==> src/rtl/fet_redirect_if.sv <==
// Stall, redirect-request and redirect-result signals shared by the redirect
// sources, the fetch unit and fet_redirect_ctrl.
interface fet_redirect_if;
  logic        de_stall;
  logic        exe_store_load_conflict;
  logic        readram_stall;
  logic        mem_stall;
  logic        mult_stall;
  logic        exp_req;
  logic [31:0] exp_pc;
  logic        int_req;
  logic [31:0] int_pc;
  logic        bpe_req;
  logic [31:0] bpe_pc;
  logic        jmp_req;
  logic [31:0] jmp_pc;
  logic        fet_stall;
  logic        fet_flush;
  logic        redir_valid;
  logic [31:0] redir_pc;
  logic        redir_busy;
  logic [15:0] redir_cnt;

  modport master (
    output de_stall, exe_store_load_conflict, readram_stall, mem_stall, mult_stall,
    output exp_req, exp_pc, int_req, int_pc, bpe_req, bpe_pc, jmp_req, jmp_pc,
    input  fet_stall, fet_flush, redir_valid, redir_pc, redir_busy, redir_cnt
  );

  modport slave (
    input  de_stall, exe_store_load_conflict, readram_stall, mem_stall, mult_stall,
    input  exp_req, exp_pc, int_req, int_pc, bpe_req, bpe_pc, jmp_req, jmp_pc,
    output fet_stall, fet_flush, redir_valid, redir_pc, redir_busy, redir_cnt
  );
endinterface

==> src/rtl/fet_redirect_ctrl.sv <==
// Fetch redirect/flush sequencer: arbitrates exception > interrupt > mispredict > jump.
// Optional FET_REDIR_CNT_EN builds the saturating redirect counter on redir_cnt.
module fet_redirect_ctrl #(
  parameter logic [31:0] RESET_PC     = 32'h0000_0000,
  parameter int unsigned FLUSH_CYCLES = 2
) (
  input logic           clk,
  input logic           cpurst,
  fet_redirect_if.slave bus
);

  localparam logic [2:0] FLUSH_LOAD = 3'(FLUSH_CYCLES - 1);

  typedef enum logic [1:0] {
    ST_BOOT  = 2'd0,
    ST_IDLE  = 2'd1,
    ST_PEND  = 2'd2,
    ST_FLUSH = 2'd3
  } state_e;

  state_e      state_r;
  state_e      state_step_s;
  state_e      state_d_s;
  logic        flush_r;
  logic        flush_step_s;
  logic        flush_d_s;
  logic [2:0]  fcnt_r;
  logic [2:0]  fcnt_step_s;
  logic [2:0]  fcnt_d_s;
  logic [31:0] pend_pc_r;
  logic [31:0] pend_pc_step_s;
  logic        valid_r;
  logic [31:0] pc_r;
  logic        busy_r;
  logic        issue_s;
  logic [31:0] issue_pc_s;
  logic        stall_s;
  logic        urgent_s;
  logic [31:0] urgent_pc_s;
  logic        normal_s;
  logic [31:0] normal_pc_s;

  assign stall_s     = bus.de_stall | bus.exe_store_load_conflict | bus.readram_stall |
                       bus.mem_stall | bus.mult_stall;
  assign urgent_s    = bus.exp_req | bus.int_req;
  assign urgent_pc_s = bus.exp_req ? bus.exp_pc : bus.int_pc;
  assign normal_s    = bus.bpe_req | bus.jmp_req;
  assign normal_pc_s = bus.bpe_req ? bus.bpe_pc : bus.jmp_pc;

  // Redirect decision per state; an issue always lands in FLUSH with a reloaded counter.
  always_comb begin
    state_step_s   = state_r;
    flush_step_s   = flush_r;
    fcnt_step_s    = fcnt_r;
    pend_pc_step_s = pend_pc_r;
    issue_s        = 1'b0;
    issue_pc_s     = pc_r;
    case (state_r)
      ST_BOOT: begin
        issue_s    = 1'b1;
        issue_pc_s = RESET_PC;
      end
      ST_IDLE: begin
        flush_step_s = 1'b0;
        if (urgent_s) begin
          issue_s    = 1'b1;
          issue_pc_s = urgent_pc_s;
        end else if (normal_s && !stall_s) begin
          issue_s    = 1'b1;
          issue_pc_s = normal_pc_s;
        end else if (normal_s) begin
          pend_pc_step_s = normal_pc_s;
          state_step_s   = ST_PEND;
        end else begin
          state_step_s = ST_IDLE;
        end
      end
      ST_PEND: begin
        // Older pending redirect beats any new normal request; urgent overrides it.
        if (urgent_s) begin
          issue_s    = 1'b1;
          issue_pc_s = urgent_pc_s;
        end else if (!stall_s) begin
          issue_s    = 1'b1;
          issue_pc_s = pend_pc_r;
        end else begin
          state_step_s = ST_PEND;
        end
      end
      ST_FLUSH: begin
        if (urgent_s) begin
          issue_s    = 1'b1;
          issue_pc_s = urgent_pc_s;
        end else if (fcnt_r != 3'd0) begin
          fcnt_step_s = fcnt_r - 3'd1;
        end else begin
          flush_step_s = 1'b0;
          state_step_s = ST_IDLE;
        end
      end
      default: begin
        state_step_s = ST_BOOT;
        flush_step_s = 1'b1;
      end
    endcase
  end

  assign state_d_s = issue_s ? ST_FLUSH : state_step_s;
  assign flush_d_s = issue_s ? 1'b1 : flush_step_s;
  assign fcnt_d_s  = issue_s ? FLUSH_LOAD : fcnt_step_s;

  // State and registered redirect outputs; reset restarts the BOOT sequence.
  always_ff @(posedge clk) begin
    if (cpurst) begin
      state_r   <= ST_BOOT;
      flush_r   <= 1'b1;
      fcnt_r    <= 3'd0;
      pend_pc_r <= 32'h0000_0000;
      valid_r   <= 1'b0;
      pc_r      <= 32'h0000_0000;
      busy_r    <= 1'b0;
    end else begin
      state_r   <= state_d_s;
      flush_r   <= flush_d_s;
      fcnt_r    <= fcnt_d_s;
      pend_pc_r <= pend_pc_step_s;
      valid_r   <= issue_s;
      pc_r      <= issue_s ? issue_pc_s : pc_r;
      busy_r    <= (state_d_s == ST_PEND) || (state_d_s == ST_FLUSH);
    end
  end

  assign bus.fet_stall   = stall_s;
  assign bus.fet_flush   = flush_r;
  assign bus.redir_valid = valid_r;
  assign bus.redir_pc    = pc_r;
  assign bus.redir_busy  = busy_r;

`ifdef FET_REDIR_CNT_EN
  logic        count_s;
  logic [15:0] redir_cnt_r;

  assign count_s = issue_s && (state_r != ST_BOOT);

  // Saturating count of non-boot redirects, updated alongside redir_valid.
  always_ff @(posedge clk) begin
    if (cpurst) begin
      redir_cnt_r <= 16'h0000;
    end else if (count_s && (redir_cnt_r != 16'hFFFF)) begin
      redir_cnt_r <= redir_cnt_r + 16'h0001;
    end else begin
      redir_cnt_r <= redir_cnt_r;
    end
  end

  assign bus.redir_cnt = redir_cnt_r;
`else
  assign bus.redir_cnt = 16'h0000;
`endif

endmodule

==> src/flat_wrapper.sv <==
// flat-port wrapper written by rule: the top's interface ports become plain ports
module fet_redirect_ctrl_flat 
#(
  parameter logic [31:0] RESET_PC     = 32'h0000_0000,
  parameter int unsigned FLUSH_CYCLES = 2
)
  (clk, cpurst, bus_de_stall, bus_exe_store_load_conflict, bus_readram_stall, bus_mem_stall, bus_mult_stall, bus_exp_req, bus_exp_pc, bus_int_req, bus_int_pc, bus_bpe_req, bus_bpe_pc, bus_jmp_req, bus_jmp_pc, bus_fet_stall, bus_fet_flush, bus_redir_valid, bus_redir_pc, bus_redir_busy, bus_redir_cnt);
  fet_redirect_if bus_i ();
  input logic clk;
  input logic cpurst;
  input wire logic [$bits(bus_i.de_stall)-1:0] bus_de_stall;
  input wire logic [$bits(bus_i.exe_store_load_conflict)-1:0] bus_exe_store_load_conflict;
  input wire logic [$bits(bus_i.readram_stall)-1:0] bus_readram_stall;
  input wire logic [$bits(bus_i.mem_stall)-1:0] bus_mem_stall;
  input wire logic [$bits(bus_i.mult_stall)-1:0] bus_mult_stall;
  input wire logic [$bits(bus_i.exp_req)-1:0] bus_exp_req;
  input wire logic [$bits(bus_i.exp_pc)-1:0] bus_exp_pc;
  input wire logic [$bits(bus_i.int_req)-1:0] bus_int_req;
  input wire logic [$bits(bus_i.int_pc)-1:0] bus_int_pc;
  input wire logic [$bits(bus_i.bpe_req)-1:0] bus_bpe_req;
  input wire logic [$bits(bus_i.bpe_pc)-1:0] bus_bpe_pc;
  input wire logic [$bits(bus_i.jmp_req)-1:0] bus_jmp_req;
  input wire logic [$bits(bus_i.jmp_pc)-1:0] bus_jmp_pc;
  output wire logic [$bits(bus_i.fet_stall)-1:0] bus_fet_stall;
  output wire logic [$bits(bus_i.fet_flush)-1:0] bus_fet_flush;
  output wire logic [$bits(bus_i.redir_valid)-1:0] bus_redir_valid;
  output wire logic [$bits(bus_i.redir_pc)-1:0] bus_redir_pc;
  output wire logic [$bits(bus_i.redir_busy)-1:0] bus_redir_busy;
  output wire logic [$bits(bus_i.redir_cnt)-1:0] bus_redir_cnt;
  assign bus_i.de_stall = bus_de_stall;
  assign bus_i.exe_store_load_conflict = bus_exe_store_load_conflict;
  assign bus_i.readram_stall = bus_readram_stall;
  assign bus_i.mem_stall = bus_mem_stall;
  assign bus_i.mult_stall = bus_mult_stall;
  assign bus_i.exp_req = bus_exp_req;
  assign bus_i.exp_pc = bus_exp_pc;
  assign bus_i.int_req = bus_int_req;
  assign bus_i.int_pc = bus_int_pc;
  assign bus_i.bpe_req = bus_bpe_req;
  assign bus_i.bpe_pc = bus_bpe_pc;
  assign bus_i.jmp_req = bus_jmp_req;
  assign bus_i.jmp_pc = bus_jmp_pc;
  assign bus_fet_stall = bus_i.fet_stall;
  assign bus_fet_flush = bus_i.fet_flush;
  assign bus_redir_valid = bus_i.redir_valid;
  assign bus_redir_pc = bus_i.redir_pc;
  assign bus_redir_busy = bus_i.redir_busy;
  assign bus_redir_cnt = bus_i.redir_cnt;
  fet_redirect_ctrl #(.RESET_PC(RESET_PC), .FLUSH_CYCLES(FLUSH_CYCLES)) u_core (.clk(clk), .cpurst(cpurst), .bus(bus_i));
endmodule
==> config.mk <==
export PLATFORM = asap7
export DESIGN_NAME = fet_redirect_ctrl_flat
export DESIGN_NICKNAME = d
export VERILOG_FILES = /design/src/rtl/fet_redirect_if.sv /design/src/rtl/fet_redirect_ctrl.sv /design/src/flat_wrapper.sv
export SDC_FILE = /design/constraint.sdc
export NUM_CORES = 1
export LEC_CHECK = 0
export BUFFER_PORTS_ARGS = -buffer_cell BUFx2_ASAP7_75t_R
export CORE_ASPECT_RATIO = 0.6
export CORE_MARGIN = 1
export CORE_UTILIZATION = 52
export CORNER = WC
export CTS_CLUSTER_DIAMETER = 40
export DETAILED_ROUTE_END_ITERATION = 7
export PLACE_DENSITY_LB_ADDON = 0.08
export SLEW_MARGIN = 20
export SYNTH_ARGS = -nofsm -noshare
export SYNTH_HDL_FRONTEND = slang
export SYNTH_SLANG_ARGS = --single-unit
export TNS_END_PERCENT = 1
==> constraint.sdc <==
# times in ps, capacitances in fF
create_clock -name clk -period 450 [get_ports clk]
set_clock_uncertainty 5 [all_clocks]
set_input_delay 45 -clock clk [delete_from_list [all_inputs] [get_ports clk]]
set_output_delay 45 -clock clk [all_outputs]
set_load 1 [all_outputs]
# After elaboration in Yosys (flattened, before gate mapping)
# Cells that the tools add are included.
dict set report totals {
  input_bits 139
  output_inout_bits 52
  latchBits 0
  n_memories 0
  ff_bits 72
  mem_bits_ro 0
  ram_bits 0
  elab_cells 72
}
dict set report classes {
  order_cmp 0
  n_shift 0
  mul 0
  n_addsub 1
  bitwise 8
  n_mux 30
  n_eq_ne 11
  n_div 0
  reduce_logical 14
}
# cell n
set op_table {}
lappend op_table {{two-way mux 32 bit} 7}
lappend op_table {{case mux 32 bit (4 select lines)} 1}
lappend op_table {{two-way mux 2 bit} 8}
lappend op_table {{two-way mux 1 bit} 11}
lappend op_table {{AND reduction 3 bit} 3}
lappend op_table {{equality test 2 bit, second input constant} 4}
lappend op_table {{AND reduction 4 bit} 2}
lappend op_table {{OR 1 bit} 6}
lappend op_table {{case mux 2 bit (3 select lines)} 1}
lappend op_table {{nonzero test 2 bit} 3}
lappend op_table {{!= test 2 x 1 -> 1 bit, second input constant} 2}
lappend op_table {{!= test 2 bit, second input constant} 2}
lappend op_table {{case mux 1 bit (4 select lines)} 1}
lappend op_table {{!= test 3 x 1 -> 1 bit, second input constant} 1}
lappend op_table {{!= test 3 bit, second input constant} 1}
lappend op_table {{nonzero test 3 bit} 1}
lappend op_table {{subtractor 3 x 1 -> 3 bit, second input constant} 1}
lappend op_table {{equality test 2 x 1 -> 1 bit, second input constant} 1}
lappend op_table {{zero test 2 bit} 1}
lappend op_table {{NOT 1 bit} 2}
lappend op_table {{case mux 1 bit (2 select lines)} 1}
lappend op_table {{OR reduction 2 bit} 1}
lappend op_table {{logical AND 1 bit} 1}
lappend op_table {{zero test 1 bit} 1}
lappend op_table {{logical OR 1 bit} 1}

# Logic depth before layout (Yosys ltp)
dict set report logic_depth {
  word_depth 12
  mapped_depth 8
  mapped_depth_nobuf 4
}

# Least setup slack after synthesis
# OpenSTA, ideal clock, no wires.
dict set report synth_timing {
  path_type {reg-to-reg}
  start {register u_core.state_r[0]}
  end {register u_core.pend_pc_r[15]}
  period_less_slack_ps 380.0
  slack_ps 70.0
  t_arrival_ps 367.1
  path_stages_with_launch 9
  path_buffers 4
  path_cell_list {DFFHQNx1 BUFx3 INVx1 AND5x1 BUFx6f BUFx12f NAND2x1 OA211x2 BUFx6f}
}
dict set report synth_between {
  elab_chain_len 2
}
# item line
set synth_rtl {}
lappend synth_rtl {{start: declaration} fet_redirect_ctrl.sv:21} ;# state_e state_r;
lappend synth_rtl {{start signal: assignment} fet_redirect_ctrl.sv:123} ;# state_r <= state_d_s;
lappend synth_rtl {{equality test 2 x 1 -> 1 bit} fet_redirect_ctrl.sv:58} ;# case (state_r)
lappend synth_rtl {{AND reduction 4 bit (no source line)} --}
lappend synth_rtl {{end signal: assignment} fet_redirect_ctrl.sv:126} ;# pend_pc_r <= pend_pc_step_s;
lappend synth_rtl {{end: declaration} fet_redirect_ctrl.sv:30} ;# logic [31:0] pend_pc_r;
# Every way passes these cells.
# A chain may end at the register's enable or synchronous reset.

# Worst setup path after layout
dict set report layout_timing {
  start {register u_core.state_r[1]}
  end {register u_core.pend_pc_r[28]}
}
# Same word-level chain as after synthesis.

==> impl_metrics.tcl <==
set metrics [dict create \
    criticalPathCategory "reg -> reg" \
    drive_gt1_frac 0.440 \
    cts_root_buf "BUFx4" \
    vias 5328 \
    viasPerCell 6.77 \
    clkSinkCount 71 \
    fmax_ghz 2.44 \
    finalCritPeriodShare 0.909 \
    synth-seq-cells 71 \
    worstPathRequired_ps 531 \
    start_kind "flip-flop" \
    arrival_ps 490 \
    grt_setup_unrepaired "no" \
    p_leak_uw 0.870 \
    path_max_fanout 30 \
    path_buf_inv 2 \
    holdWs_ps 17.1 \
    status "finished clean" \
    critPathTopFamily "buffers and inverters" \
    track_usage 0.102 \
    dr.pass1.iters 5 \
    ioPinCount 191 \
    crit_path_start "u_core.state_r[1]" \
    synth.area.top_cells "DFFHQNx1, NAND2x1, INVx1, OA222x2, OAI22x1" \
    dpl.hpwl_um 1150 \
    overflow 0 \
    nNetsFinal 857 \
    cts_tree "built" \
    ant_nets 0 \
    hold_path.class "in -> reg" \
    drv_cap 0 \
    yosysTopAreaCellShare 0.307 \
    first_global_vias 5317 \
    cp_slowest_cell "DFFHQNx1" \
    ir_drop_v 0.00150 \
    synth_top_area_cell "DFFHQNx1" \
    min_path_cells 4 \
    syn_area_sq_um 67.4 \
    numCtsBuffers 9 \
    io_buffers 174 \
    setup_ws_ps 41.0 \
    crit_cells 5 \
    rr_startpoint "u_core.state_r[1]" \
    htreeDepth 3 \
    worst_slew_pin_slew_ps 179 \
    fin_setup_tns_ps 0 \
    clk_latency_ps 91 \
    reg2regPathDepth 5 \
    hold_viol_final 0 \
    routed_wl_um 1480 \
    holdBufCountCts 1 \
    drv_slew 0 \
    avgSynthCellArea_sq_um 0.114 \
    ys_warn_count 1 \
    dpl.cell_count 770 \
    relSlewSlack 0.441 \
    final_cell_mix "BUFx2, INVx1, DFFHQNx1, NAND2x1" \
    grt_max_degree 35 \
    ys_seq_area_frac 0.307 \
    place_ws_ps 43.3 \
    num_rows 32 \
    drc 0 \
    drt_iter0_markers 108 \
    instances_no_fill 787 \
    syn_inst 590 \
    path_clk_slew_ps 31 \
    die_area_sq_um 181 \
    setup_viol 0 \
    syn2layout_area_growth_pct 15.6 \
    core_sq_um 126 \
    floorplan.initialDensity 0.533 \
    hp-start "cpurst" \
    worstSetupEndpointType "flip-flop" \
    die_h_um 10.8 \
    ys_types 29 \
    power_density_nw_per_um2 4800 \
    fill_cells 736 \
    wire_per_inst_um 1.89 \
    cts_buffer_depth 2 \
    cts_resized 0 \
    cp_slowest_stage_delay_ps 114 \
    layout_commonest_cell "BUFx2" \
    diodes 0 \
    die_w_um 16.7 \
    post-cts-setup-buffer-count 0 \
    path_cells "BUFx2 -> AND5x1 -> BUFx3 -> NAND2x1 -> OA211x2" \
    grt_pass1_wl_um 2370 \
    place_congestion 0.565 \
    min_period_ps 409 \
]
synth_stat cells:
master and count:
BUFx6f 9, AND4x1 2, AOI21x1 1, XOR2x2 1, AO21x1 34, BUFx2 47, AOI211x1 1, OA31x2 1
OA222x2 32, AND3x1 3, AO211x2 1, INVx2 1, OR5x1 1, BUFx12f 3, MAJx2 1, OA211x2 32
NAND2x1 67, OAI22x1 32, TIELOx1 1, OR4x1 2, BUFx3 33, DFFHQNx1 71, NOR2x1 37, AND5x1 1
INVx1 133, OAI21x1 2, OR3x1 2, OR2x2 2, OA21x2 37
power breakdown:
part           internal [uW]  switching, uW  leakage, uW
sequential               161           6.70        0.192
combinational           53.1           46.5        0.646
clock                   57.0           48.9       0.0324
total                    271            102        0.870
registers in the layout, indices dropped and copies added, names as in the netlist:
signal                  count
u_core.bus.redir_valid      1
u_core.state_r              2
u_core.fcnt_r               3
u_core.bus.redir_pc        32
u_core.bus.fet_flush        1
u_core.pend_pc_r           32
metrics by stage:
step / total power, uW / instance area [sq um] / utilization
6_report: 374 / 77.9 / 0.616
5_1_grt: 386 / 77.9 / 0.616
4_1_cts: 375 / 77.9 / 0.616
3_5_place_dp: 273 / 76.0 / 0.601
3_3_place_gp: 272 / 76.0 / 0.601
2_1_floorplan: 249 / 68.1 / -
worst min-delay path, delay by kind of cell:
kind | cells | cell delay (ps)
buffers and inverters | 2 | 49
AND/OR/NAND/NOR | 2 | 40
worst paths after layout:
check	slack (ps)	end
max	41	u_core.pend_pc_r[28]
min	17	u_core.state_r[0]
max reg2reg	41	u_core.pend_pc_r[28]
min reg2reg	71	u_core.bus.redir_pc[15]
layer usage:
layer	GRT usage	wire (um)
M2	0.238	595
M7	0	0
M5	0.0352	87
M3	0.176	582
M6	0	0
M4	0.0518	219
area by class of cell:
| type | instances | area, sq um | area share |
|---|---|---|---|
| Timing Repair Buffer | 194 | 14.5 | 0.187 |
| Multi-Input combinational cell | 292 | 32.4 | 0.415 |
| Tie cell | 16 | 0.700 | 0.00898 |
| Clock inverter | 1 | 0.0729 | 0.000936 |
| Tap cell | 64 | 1.87 | 0.0240 |
| Sequential cell | 71 | 20.7 | 0.266 |
| Inverter | 134 | 5.88 | 0.0754 |
| Clock buffer | 15 | 1.79 | 0.0230 |
cell families after synthesis:
| group | Yosys count | synth area share |
|---|---|---|
| buffers and inverters | 226 | 0.212 |
| DFF | 71 | 0.307 |
| other | 1 | 0.000649 |
| AOI/OAI and AO/OA | 173 | 0.322 |
| xor gates and xnor gates | 1 | 0.00238 |
| adders and majority gates | 1 | 0.00195 |
| and+or+nand+nor | 117 | 0.154 |
(Power assumes the default switching activity.)
